## config.mk

```make
export PLATFORM = asap7
export DESIGN_NAME = ecc_apb_sequencer
export DESIGN_NICKNAME = d
export VERILOG_FILES = /design/src/rtl/ecc_apb_sequencer_pkg.sv /design/src/rtl/ecc_apb_sequencer_apb_write_phy.sv /design/src/rtl/ecc_apb_sequencer.sv
export SDC_FILE = /design/constraint.sdc
export NUM_CORES = 1
export LEC_CHECK = 0
export ABC_AREA = 1
export BUFFER_PORTS_ARGS = -buffer_cell BUFx3_ASAP7_75t_R
export CORE_ASPECT_RATIO = 1.25
export CORE_MARGIN = 1
export CORE_UTILIZATION = 60
export CORNER = WC
export DETAILED_ROUTE_END_ITERATION = 7
export PLACE_DENSITY = 0.87
export SLEW_MARGIN = 0
export SYNTH_ARGS = -nofsm -noshare
export SYNTH_HDL_FRONTEND = slang
export SYNTH_HIERARCHICAL = 1
export SYNTH_MINIMUM_KEEP_SIZE = 0
export SYNTH_SLANG_ARGS = --single-unit
```

## constraint.sdc

```tcl
# times in ps, capacitances in fF
create_clock -name clk -period 900 [get_ports clk]
set_clock_uncertainty 20 [all_clocks]
set_input_delay 0 -clock clk [delete_from_list [all_inputs] [get_ports clk]]
set_output_delay 0 -clock clk [all_outputs]
set_load 1 [all_outputs]
```

## src/rtl/ecc_apb_sequencer_pkg.sv

```systemverilog
// ---------------------------------------------------------------------------
// ecc_apb_sequencer_pkg
// Shared definitions for the ECC APB sequencer:
//   - state_t            : sequencer FSM states
//   - ADDR_*             : ECC core register map (byte addresses)
//   - CMD_* / WIDTH_*    : encodings carried by job_cmd and job_width
//   - reg_addr()         : write index -> register address
// ---------------------------------------------------------------------------
package ecc_apb_sequencer_pkg;

  typedef enum logic [2:0] {
    IDLE,
    SETUP,
    ACCESS,
    WAIT_DONE,
    RESP
  } state_t;

  // ECC core register map
  localparam logic [3:0] ADDR_CTRL           = 4'd0;
  localparam logic [3:0] ADDR_DATA_IN        = 4'd4;
  localparam logic [3:0] ADDR_CODEWORD_WIDTH = 4'd8;
  localparam logic [3:0] ADDR_NOISE          = 4'd12;

  // job_cmd encodings (written to CTRL)
  localparam logic [1:0] CMD_ENCODE = 2'd0;
  localparam logic [1:0] CMD_DECODE = 2'd1;
  localparam logic [1:0] CMD_FULL   = 2'd2;

  // job_width encodings (written to CODEWORD_WIDTH)
  localparam logic [1:0] WIDTH_8  = 2'd0;
  localparam logic [1:0] WIDTH_16 = 2'd1;
  localparam logic [1:0] WIDTH_32 = 2'd2;

  // CTRL is written last so the core starts only once its operands are loaded
  localparam logic [1:0] LAST_INDEX = 2'd3;

  function automatic logic [3:0] reg_addr(input logic [1:0] index);
    case (index)
      2'd0:    return ADDR_DATA_IN;
      2'd1:    return ADDR_CODEWORD_WIDTH;
      2'd2:    return ADDR_NOISE;
      default: return ADDR_CTRL;
    endcase
  endfunction

endpackage

```

## src/rtl/ecc_apb_sequencer_apb_write_phy.sv

```systemverilog
// ---------------------------------------------------------------------------
// apb_write_phy
// Two-phase APB write master. A one-cycle start pulse loads addr/wdata and
// puts the bus in SETUP on the next edge; ACCESS follows for one cycle, and
// done is high during ACCESS. If start is asserted during ACCESS the next
// SETUP follows back to back; otherwise the bus returns to all-zero.
// Ports:
//   clk, arstn            clock, asynchronous active-low reset
//   start, addr, wdata    transfer request (sampled on the start cycle)
//   done                  high during the ACCESS cycle
//   psel, penable, pwrite, paddr, pwdata   registered APB master outputs
// ---------------------------------------------------------------------------
module apb_write_phy #(
  parameter int ADDR_W = 20,
  parameter int DATA_W = 32
) (
  input  logic              clk,
  input  logic              arstn,
  input  logic              start,
  input  logic [ADDR_W-1:0] addr,
  input  logic [DATA_W-1:0] wdata,
  output logic              done,
  output logic              psel,
  output logic              penable,
  output logic              pwrite,
  output logic [ADDR_W-1:0] paddr,
  output logic [DATA_W-1:0] pwdata
);

  // NOTE: sequential state is written with non-blocking assignments so every
  // register samples pre-edge values regardless of block evaluation order.
  always_ff @(posedge clk or negedge arstn) begin
    if (!arstn) begin
      psel    <= 1'b0;
      penable <= 1'b0;
      pwrite  <= 1'b0;
      paddr   <= '0;
      pwdata  <= '0;
    end else if (start) begin
      psel    <= 1'b1;
      penable <= 1'b0;
      pwrite  <= 1'b1;
      paddr   <= addr;
      pwdata  <= wdata;
    end else if (psel && !penable) begin
      // SETUP -> ACCESS, address and data held
      penable <= 1'b1;
    end else begin
      // Idle bus drives zero on every field
      psel    <= 1'b0;
      penable <= 1'b0;
      pwrite  <= 1'b0;
      paddr   <= '0;
      pwdata  <= '0;
    end
  end

  assign done = psel && penable;

endmodule

```

## src/rtl/ecc_apb_sequencer.sv

```systemverilog
// ---------------------------------------------------------------------------
// ecc_apb_sequencer
// Accepts one ECC job at a time, programs the ECC core over APB (DATA_IN,
// CODEWORD_WIDTH, NOISE, then CTRL), waits for operation_done with a bounded
// timeout, and presents the result on a valid/ready port.
// Ports:
//   clk, arstn                    clock, asynchronous active-low reset
//   job_*                         job request (valid/ready handshake)
//   PSEL..PWDATA                  APB master write port
//   operation_done, data_out,
//   num_of_errors                 ECC core status
//   res_*                         result (valid/ready handshake)
// ---------------------------------------------------------------------------
module ecc_apb_sequencer
  import ecc_apb_sequencer_pkg::*;
#(
  parameter int AMBA_WORD       = 32,
  parameter int AMBA_ADDR_WIDTH = 20,
  parameter int DATA_WIDTH      = 32,
  parameter int TIMEOUT         = 64
) (
  input  logic                       clk,
  input  logic                       arstn,
  // job port
  input  logic                       job_valid,
  output logic                       job_ready,
  input  logic [DATA_WIDTH-1:0]      job_data,
  input  logic [1:0]                 job_cmd,
  input  logic [1:0]                 job_width,
  input  logic [DATA_WIDTH-1:0]      job_noise,
  // APB master
  output logic                       PSEL,
  output logic                       PENABLE,
  output logic                       PWRITE,
  output logic [AMBA_ADDR_WIDTH-1:0] PADDR,
  output logic [AMBA_WORD-1:0]       PWDATA,
  // ECC core status
  input  logic                       operation_done,
  input  logic [DATA_WIDTH-1:0]      data_out,
  input  logic [1:0]                 num_of_errors,
  // result port
  output logic                       res_valid,
  input  logic                       res_ready,
  output logic [DATA_WIDTH-1:0]      res_data,
  output logic [1:0]                 res_errors,
  output logic                       res_timeout
);

  localparam int CNT_W = (TIMEOUT > 1) ? $clog2(TIMEOUT) : 1;
  localparam logic [CNT_W-1:0] CNT_LAST = CNT_W'(TIMEOUT - 1);

  state_t                      state;
  logic [1:0]                  index;
  logic [CNT_W-1:0]            wait_cnt;

  logic [DATA_WIDTH-1:0]       data_q;
  logic [DATA_WIDTH-1:0]       noise_q;
  logic [1:0]                  cmd_q;
  logic [1:0]                  width_q;

  logic                        accept;
  logic                        phy_start;
  logic                        phy_done;
  logic [1:0]                  start_index;
  logic [DATA_WIDTH-1:0]       cur_data;
  logic [DATA_WIDTH-1:0]       cur_noise;
  logic [1:0]                  cur_cmd;
  logic [1:0]                  cur_width;
  logic [AMBA_ADDR_WIDTH-1:0]  start_addr;
  logic [AMBA_WORD-1:0]        start_wdata;

  assign accept = (state == IDLE) && job_valid && job_ready;

  // The first write is launched in the handshake cycle, before the job
  // registers are loaded, so operands come straight from the job port then.
  always_comb begin
    // NOTE: every always_comb output gets a default first so no path leaves
    // it unassigned, which would otherwise infer a latch.
    phy_start   = 1'b0;
    start_index = 2'd0;
    start_wdata = '0;
    cur_data    = accept ? job_data  : data_q;
    cur_noise   = accept ? job_noise : noise_q;
    cur_cmd     = accept ? job_cmd   : cmd_q;
    cur_width   = accept ? job_width : width_q;

    if (accept) begin
      phy_start   = 1'b1;
      start_index = 2'd0;
    end else if (state == ACCESS && phy_done && index != LAST_INDEX) begin
      phy_start   = 1'b1;
      start_index = index + 2'd1;
    end

    start_addr = AMBA_ADDR_WIDTH'(reg_addr(start_index));
    case (start_index)
      2'd0:    start_wdata = AMBA_WORD'(cur_data);
      2'd1:    start_wdata = AMBA_WORD'(cur_width);
      2'd2:    start_wdata = AMBA_WORD'(cur_noise);
      default: start_wdata = AMBA_WORD'(cur_cmd);
    endcase
  end

  apb_write_phy #(
    .ADDR_W (AMBA_ADDR_WIDTH),
    .DATA_W (AMBA_WORD)
  ) u_phy (
    .clk     (clk),
    .arstn   (arstn),
    .start   (phy_start),
    .addr    (start_addr),
    .wdata   (start_wdata),
    .done    (phy_done),
    .psel    (PSEL),
    .penable (PENABLE),
    .pwrite  (PWRITE),
    .paddr   (PADDR),
    .pwdata  (PWDATA)
  );

  always_ff @(posedge clk or negedge arstn) begin
    if (!arstn) begin
      state       <= IDLE;
      index       <= 2'd0;
      wait_cnt    <= '0;
      data_q      <= '0;
      noise_q     <= '0;
      cmd_q       <= 2'd0;
      width_q     <= 2'd0;
      job_ready   <= 1'b0;
      res_valid   <= 1'b0;
      res_data    <= '0;
      res_errors  <= 2'd0;
      res_timeout <= 1'b0;
    end else begin
      case (state)
        IDLE: begin
          // job_ready rises on the first edge after reset release
          job_ready <= 1'b1;
          if (accept) begin
            data_q    <= job_data;
            noise_q   <= job_noise;
            cmd_q     <= job_cmd;
            width_q   <= job_width;
            index     <= 2'd0;
            job_ready <= 1'b0;
            state     <= SETUP;
          end
        end

        SETUP: state <= ACCESS;

        ACCESS: begin
          if (phy_done) begin
            if (index == LAST_INDEX) begin
              wait_cnt <= '0;
              state    <= WAIT_DONE;
            end else begin
              index <= index + 2'd1;
              state <= SETUP;
            end
          end
        end

        WAIT_DONE: begin
          if (operation_done) begin
            res_data    <= data_out;
            res_errors  <= num_of_errors;
            res_timeout <= 1'b0;
            res_valid   <= 1'b1;
            state       <= RESP;
          end else if (wait_cnt == CNT_LAST) begin
            res_data    <= '0;
            res_errors  <= 2'd0;
            res_timeout <= 1'b1;
            res_valid   <= 1'b1;
            state       <= RESP;
          end else if (wait_cnt != '1) begin
            // Saturating count: never wraps back to zero
            wait_cnt <= wait_cnt + CNT_W'(1);
          end
        end

        RESP: begin
          if (res_ready) begin
            res_valid <= 1'b0;
            job_ready <= 1'b1;
            state     <= IDLE;
          end
        end

        default: state <= IDLE;
      endcase
    end
  end

endmodule

```

==> results of run 1 <==
[kinds of logic after synthesis]
family                    count (synthesis)
buffers and inverters                   199
AOI/OAI and AO/OA                       218
and+or+nand+nor                         173
DFF                                     170
other                                     3
xor gates and xnor gates                  2
[stage by stage]
stage	setup WS (ps)	instances	hold WS [ps]	area (µm²)	utilization, %
floorplan	349	950	-48.2	126	-
global placement	193	1233	8.35	144	74.6
CTS	153	1519	-113	168	87.1
detailed placement	183	1233	9.15	144	74.6
[timing repair]
action / 4_1_cts
hold endpoints to repair: 243
setup endpoints to repair: 0
hold buffers: 255
==> impl_metrics.toml, run 1 <==
[synthesis]
synth-compound-area-share_pct = 21.9
synth_seq_cells = 170
yosys.area_share.simple_pct = 13.7
synth.area.top_cells = "DFFASRHQNx1 54%, NAND2x1 9.7%, OA21x2 6.3%"
syn_area_um2 = 118
synth.top_cell.area_share_pct = 54.4
synthDistinctLibCells = 29
seq_area_frac_synth_pct = 54.4
synth_xor_xnor_area_share_pct = 0.271
synth_cells = 765
post-synth-top-count-cell = "DFFASRHQNx1"
synth_top_cell_by_area = "DFFASRHQNx1"
netlist_top_cells_count = "170 x DFFASRHQNx1, 154 x INVx1, 131 x NAND2x1"
synth_flop_cell = "DFFASRHQNx1"
syn-mean-instance-area_um2 = 0.155
synth_adder_area_share_pct = 0
ys_warn_count = 33
synth_comb_area_leader = "compound AO/OA/AOI/OAI gates"
synth-async-reset-ratio_pct = 100

[status]
outcome = "stopped before the end"
tool.error = "[ERROR DPL-0033] detailed placement checks failed during check placement."
stop_stage = "global routing"

[cts]
cts_setup_buffers = 0
root_buffer = "BUFx4"
ctsLongestPathBuffers = 2
htree_levels = 4
cts_buffers = 17
numClockSinks = 170

[placement]
gp_congestion = 0.563
portBuffers = 198
hpwlAfterDp_mm = 1.71

[global_routing]
grt_max_degree = 97

[floorplanning]
die_h_um = 17.7
initial_core_util_pct = 61.4
num_io_pins = 199
die_w_um = 14.6
std_cell_rows = 57
==> inputs of run 2 (changes only) <==
--- a/config.mk
+++ b/config.mk
@@ -7,12 +7,11 @@
 export LEC_CHECK = 0
 export ABC_AREA = 1
 export BUFFER_PORTS_ARGS = -buffer_cell BUFx3_ASAP7_75t_R
-export CORE_ASPECT_RATIO = 1.25
 export CORE_MARGIN = 1
-export CORE_UTILIZATION = 60
+export CORE_UTILIZATION = 40
 export CORNER = WC
 export DETAILED_ROUTE_END_ITERATION = 7
-export PLACE_DENSITY = 0.87
+export PLACE_DENSITY_LB_ADDON = 0.15
 export SLEW_MARGIN = 0
 export SYNTH_ARGS = -nofsm -noshare
 export SYNTH_HDL_FRONTEND = slang
==> impl_metrics.toml, run 2 <==
[status]
outcome = "completed"

[cts]
ctsLongestPathBuffers = 2
cts_buffers = 17
htree_levels = 4
clk_latency_ps = 128
cts_tree = "built"
root_buffer = "BUFx4"
numClockSinks = 170
clk_pin_slew_worst_paths_ps = 28

[sta]
fin_crit_sh_pct = 72.0
period_needed_ps = 648
worst_pin_slew_ps = 258
slew_headroom_pct = 19.5
rsz0062_at_grt = "no"
setup_viol = 0
slew_violations = 0
fin_tns_setup_ps = 0
final_hold_viol_count = 0
hold-worst-slack_ps = 0.813
fmaxAchievable_mhz = 1540

[synthesis]
seq_area_frac_synth_pct = 54.4
post-synth-top-count-cell = "DFFASRHQNx1"
syn_area_um2 = 118
netlist_top_cells_count = "170 x DFFASRHQNx1, 154 x INVx1, 131 x NAND2x1"
synth-async-reset-ratio_pct = 100
synth.area.top_cells = "DFFASRHQNx1 54%, NAND2x1 9.7%, OA21x2 6.3%"
synthDistinctLibCells = 29
synth_top_cell_by_area = "DFFASRHQNx1"
synth.top_cell.area_share_pct = 54.4
synth_flop_cell = "DFFASRHQNx1"
ys_warn_count = 33
syn-mean-instance-area_um2 = 0.155
synth_seq_cells = 170
synth_cells = 765

[floorplanning]
num_io_pins = 199
initial_core_util_pct = 40.5
die_w_um = 19.2
std_cell_rows = 63
die-area_um2 = 369
die_h_um = 19.2
core_area_um2 = 292

[drt]
wirelength_mm = 3.04
postRouteAntennaNets = 0
wl_m3_mm = 1.56
wire_per_inst_um = 1.66
routed_via_density = 5.71
wl_m2_mm = 1.08
dr.pass1.iters = 4
wl_m4_um = 259
drt_iter0_drc = 125
routed-via-count = 10400
remaining_drc_errors = 0

[final_layout]
nets = 1795
fill_cells = 1374
syn_to_final_growth_pct = 61.0
finish.instance_area_um2 = 191
final_core_util_pct = 65.2
layout.cells.non_filler = 1827
antennaDiodeCount = 0
seq_area_um2 = 64.4
final_cell_mix = "553 x BUFx2, 201 x BUFx3, 170 x DFFASRHQNx1, 170 x TIEHIx1, 153 x INVx1"
drive_gt1_share_pct = 54.0
multi_input_area_um2 = 42.4
final_common_cell = "BUFx2"

[global_routing]
grt_pass1_wl_mm = 4.20
grt.overflow.total = 0
gr-usage-all-layers_pct = 8.85
grt_pass1_vias = 8704
grt_max_degree = 70

[placement]
hpwlAfterDp_mm = 1.70
portBuffers = 198
gp_congestion = 0.553
post_dp_cell_area_um2 = 144
dp.cells = 1245

[worst_setup_path]
crit_fanout = 56
critPathRequiredTime_ps = 965
start_kind = "register"
worstSetupPathType = "reg -> reg"
crit_path_end_kind = "register"
arrival_ps = 713

[pwr]
power.leakage_nw = 1980
power_density_mw_per_mm2 = 5080
vdd_drop_max_uv = 1940

[job]
cap_violations = 0

[min_path]
hold_path.class = "in -> reg"
[run 2: stage by stage]
step	power, mW	setup slack (ps)
after detailed placement	0.722	282
after global placement	0.720	287
after global routing	1.01	234
final	0.969	252
after CTS	0.926	260
after floorplan	0.629	349
[run 2: path summary, 6_finish.rpt]
check | cells past startpoint | to | from | slack (ps)
max in group asynchronous | 6 | data_q[21] | arstn | 763
min in group asynchronous | 6 | res_data[30] | arstn | 14
setup reg to reg | 9 | u_phy/pwdata[18] | state[1] | 252
setup / recovery | 9 | u_phy/pwdata[18] | state[1] | 252
hold / removal | 7 | wait_cnt[5] | operation_done | 0.8
hold reg to reg | 1 | u_phy/pwdata[23] | u_phy/pwdata[23] | 61
[run 2: layout make-up]
type	count	area share, %
Sequential cell	170	33.8
Timing Repair Buffer	758	30.7
Multi-Input combinational cell	393	22.3
Tie cell	188	4.31
Inverter	160	3.75
Clock buffer	20	2.02
Tap cell	126	1.93
Clock inverter	12	1.20
[run 2: critical path, cell delays in order, from the launching register on]
cell and delay, ps:
DFFASRHQNx1 127, NAND2x2 39, NOR2x2 37, NAND2x2 55
BUFx3 139, OA21x2 72, BUFx2 31, AO22x2 33
NAND2x1 17, OAI21x1 17
[run 2: power by group]
group          total, mW  switching, mW  internal (mW)
registers          0.344         0.0544          0.289
logic              0.476          0.212          0.262
clock network      0.149         0.0728         0.0762
total              0.969          0.339          0.627
[run 2: logic make-up (layout without fill, tap and decap cells)]
kind of cell / Yosys count / in the layout / synth area share [%]
buffers and inverters: 199 / 950 / 9.63
DFF: 170 / 170 / 54.4
and+or+nand+nor: 173 / 173 / 13.7
xor gates and xnor gates: 2 / 2 / 0.271
AOI/OAI and AO/OA: 218 / 218 / 21.9
other: 3 / 188 / 0.111
[run 2: per-layer routing]
layer / share of wire, % / global-route usage (%) / vias up
M1: - / - / 4052
M2: 35 / 20.0 / 5653
M3: 51 / 17.8 / 583
M4: 8.5 / 2.41 / 139
M5: 4.6 / 3.28 / 2
M6: 0 / 0 / 2
M7: 0.066 / 0 / -
[run 2: what timing repair did]
action / CTS / global route
hold buffers: 258 / 292
setup buffers: 0 / 0
endpoints found under the hold margin: 256 / 134
No activity file was read; power rests on OpenSTA's default activity.
==> inputs of run 3 (changes only) <==
==> constraint.sdc (replaced) <==
# times in ps, capacitances in fF
create_clock -name clk -period 539 [get_ports clk]
set_clock_uncertainty 20 [all_clocks]
set_input_delay 0 -clock clk [delete_from_list [all_inputs] [get_ports clk]]
set_output_delay 0 -clock clk [all_outputs]
set_load 1 [all_outputs]
==> impl_metrics.toml, run 3 (synthesized netlist as in run 2, its figures left out) <==
[worst_setup_path]
regToRegEndpoint = "u_phy/pwdata[22]"
r2r-start = "state[1]"
rrSetupSlack_ps = 14
worstSetupPathType = "reg -> reg"
start_kind = "register"
critPathRequiredTime_ps = 631
crit_path_end_kind = "register"
arrival_ps = 617
crit_fanout = 17
rr_worst_depth = 11

[floorplanning]
num_io_pins = 199
core_area_um2 = 292
die-area_um2 = 369
initial_core_util_pct = 40.5
std_cell_rows = 63
die_h_um = 19.2
die_w_um = 19.2

[sta]
fmaxAchievable_mhz = 1900
setup_viol = 0
slew_headroom_pct = 21.7
fin_tns_setup_ps = 0
worst_pin_slew_ps = 251
slew_violations = 0
period_needed_ps = 525
final_hold_viol_count = 0
fin_crit_sh_pct = 97.4

[pwr]
vdd_drop_max_uv = 3560
power_density_mw_per_mm2 = 8390
power.leakage_nw = 2030

[min_path]
worstHoldPathCells = 8
hold_path.class = "in -> reg"
hold_start = "data_out[21]"
hold_path_end = "res_data[21]"

[global_routing]
grt_max_degree = 86
grt_util_m4_pct = 2.58
use_m3_pct = 17.7
gr-usage-all-layers_pct = 9.01
grtUsagem2_pct = 20.8
grt-busiest-layer = "M2"
grt_pass1_wl_mm = 4.26
grt.overflow.total = 0
grt_pass1_vias = 8878

[placement]
hpwlAfterDp_mm = 1.77
gp_congestion = 0.529
dp.cells = 1266
portBuffers = 198

[drt]
postRouteAntennaNets = 0
remaining_drc_errors = 0
wire_per_inst_um = 1.69
routed_via_density = 5.77
drt_iter0_drc = 161
dr.pass1.iters = 4
routed-via-count = 10700
wirelength_mm = 3.14

[cts]
cts_tree = "built"
cts_buffers = 17
clk_latency_ps = 127
numClockSinks = 170
clk_pin_slew_worst_paths_ps = 25
ctsLongestPathBuffers = 2
htree_levels = 4
root_buffer = "BUFx4"

[final_layout]
fill_cells = 1415
syn_to_final_growth_pct = 61.8
final_common_cell = "BUFx2"
nets = 1821
antennaDiodeCount = 0
final_cell_mix = "567 x BUFx2, 206 x BUFx3, 170 x DFFASRHQNx1, 170 x TIEHIx1, 153 x INVx1"
drive_gt1_share_pct = 54.6
layout.cells.non_filler = 1851

[status]
outcome = "completed"

[job]
cap_violations = 0
==> run 3: routing by layer <==
metal / part of all wire (%) / routed length (µm)
M2: 36 / 1130
M3: 52 / 1620
M4: 8.1 / 255
M5: 4.2 / 132
M6: 0 / 0
M7: 0 / 0
==> run 3: area by class of cell <==
| type | instances | area (µm²) | area share [%] |
|---|---|---|---|
| clock buffers | 20 | 3.72 | 1.94 |
| clock inverters | 10 | 0.860 | 0.449 |
| inverters | 160 | 7.14 | 3.73 |
| multi-input cells | 393 | 42.4 | 22.1 |
| flip-flops and latches | 170 | 64.4 | 33.6 |
| well taps | 126 | 3.67 | 1.92 |
| tie cells | 188 | 8.22 | 4.29 |
| repair buffers | 784 | 61.1 | 31.9 |
==> run 3: critical path: stages, from the launching register on <==
cell,delay [ps]
DFFASRHQNx1,113
NAND2x2,34
NOR2x2,35
NAND2x2,41
BUFx6f,37
BUFx3,54
NAND2x1,23
OA21x2,31
BUFx2,31
AO22x2,41
NAND2x1,20
OAI21x1,22
==> run 3: what timing repair did <==
| item | in CTS | in global routing |
|---|---|---|
| endpoints found under the setup margin | 0 | 15 |
| hold buffers | 262 | 289 |
| setup buffers | 0 | 4 |
| endpoints found under the hold margin | 274 | 132 |
==> run 3: where the power goes <==
group,switching [mW],leakage [nW],internal [mW]
Clock,0.111,89.5,0.118
Combinational,0.363,1540,0.443
Sequential,0.0869,402,0.483
Total,0.561,2030,1.04
==> run 3: worst max-delay path by stage <==
stage / to / startpoint / slack, ps
CTS: u_phy/pwdata[14] / state[2] / 0.7
finish: u_phy/pwdata[22] / state[1] / 14
global route: u_phy/pwdata[8] / state[1] / -2
detailed placement: u_phy/pwdata[9] / state[2] / 27
global placement: u_phy/pwdata[9] / state[1] / 29
floorplan: u_phy/paddr[1] / state[0] / 0.7
==> run 3: metrics by stage <==
stage | util, % | instance area [µm²] | hold WS (ps) | power (mW) | worst slack [ps]
after CTS | 58.3 | 170 | -115 | 1.54 | 0.745
after global routing | 65.6 | 192 | -0.209 | 1.67 | -1.64
after floorplan | - | 127 | -48.2 | 1.05 | 0.651
final | 65.6 | 192 | 5.26 | 1.61 | 14.0
after detailed placement | 50.1 | 146 | 9.25 | 1.22 | 27.3
after global placement | 50.1 | 146 | 8.82 | 1.22 | 28.9
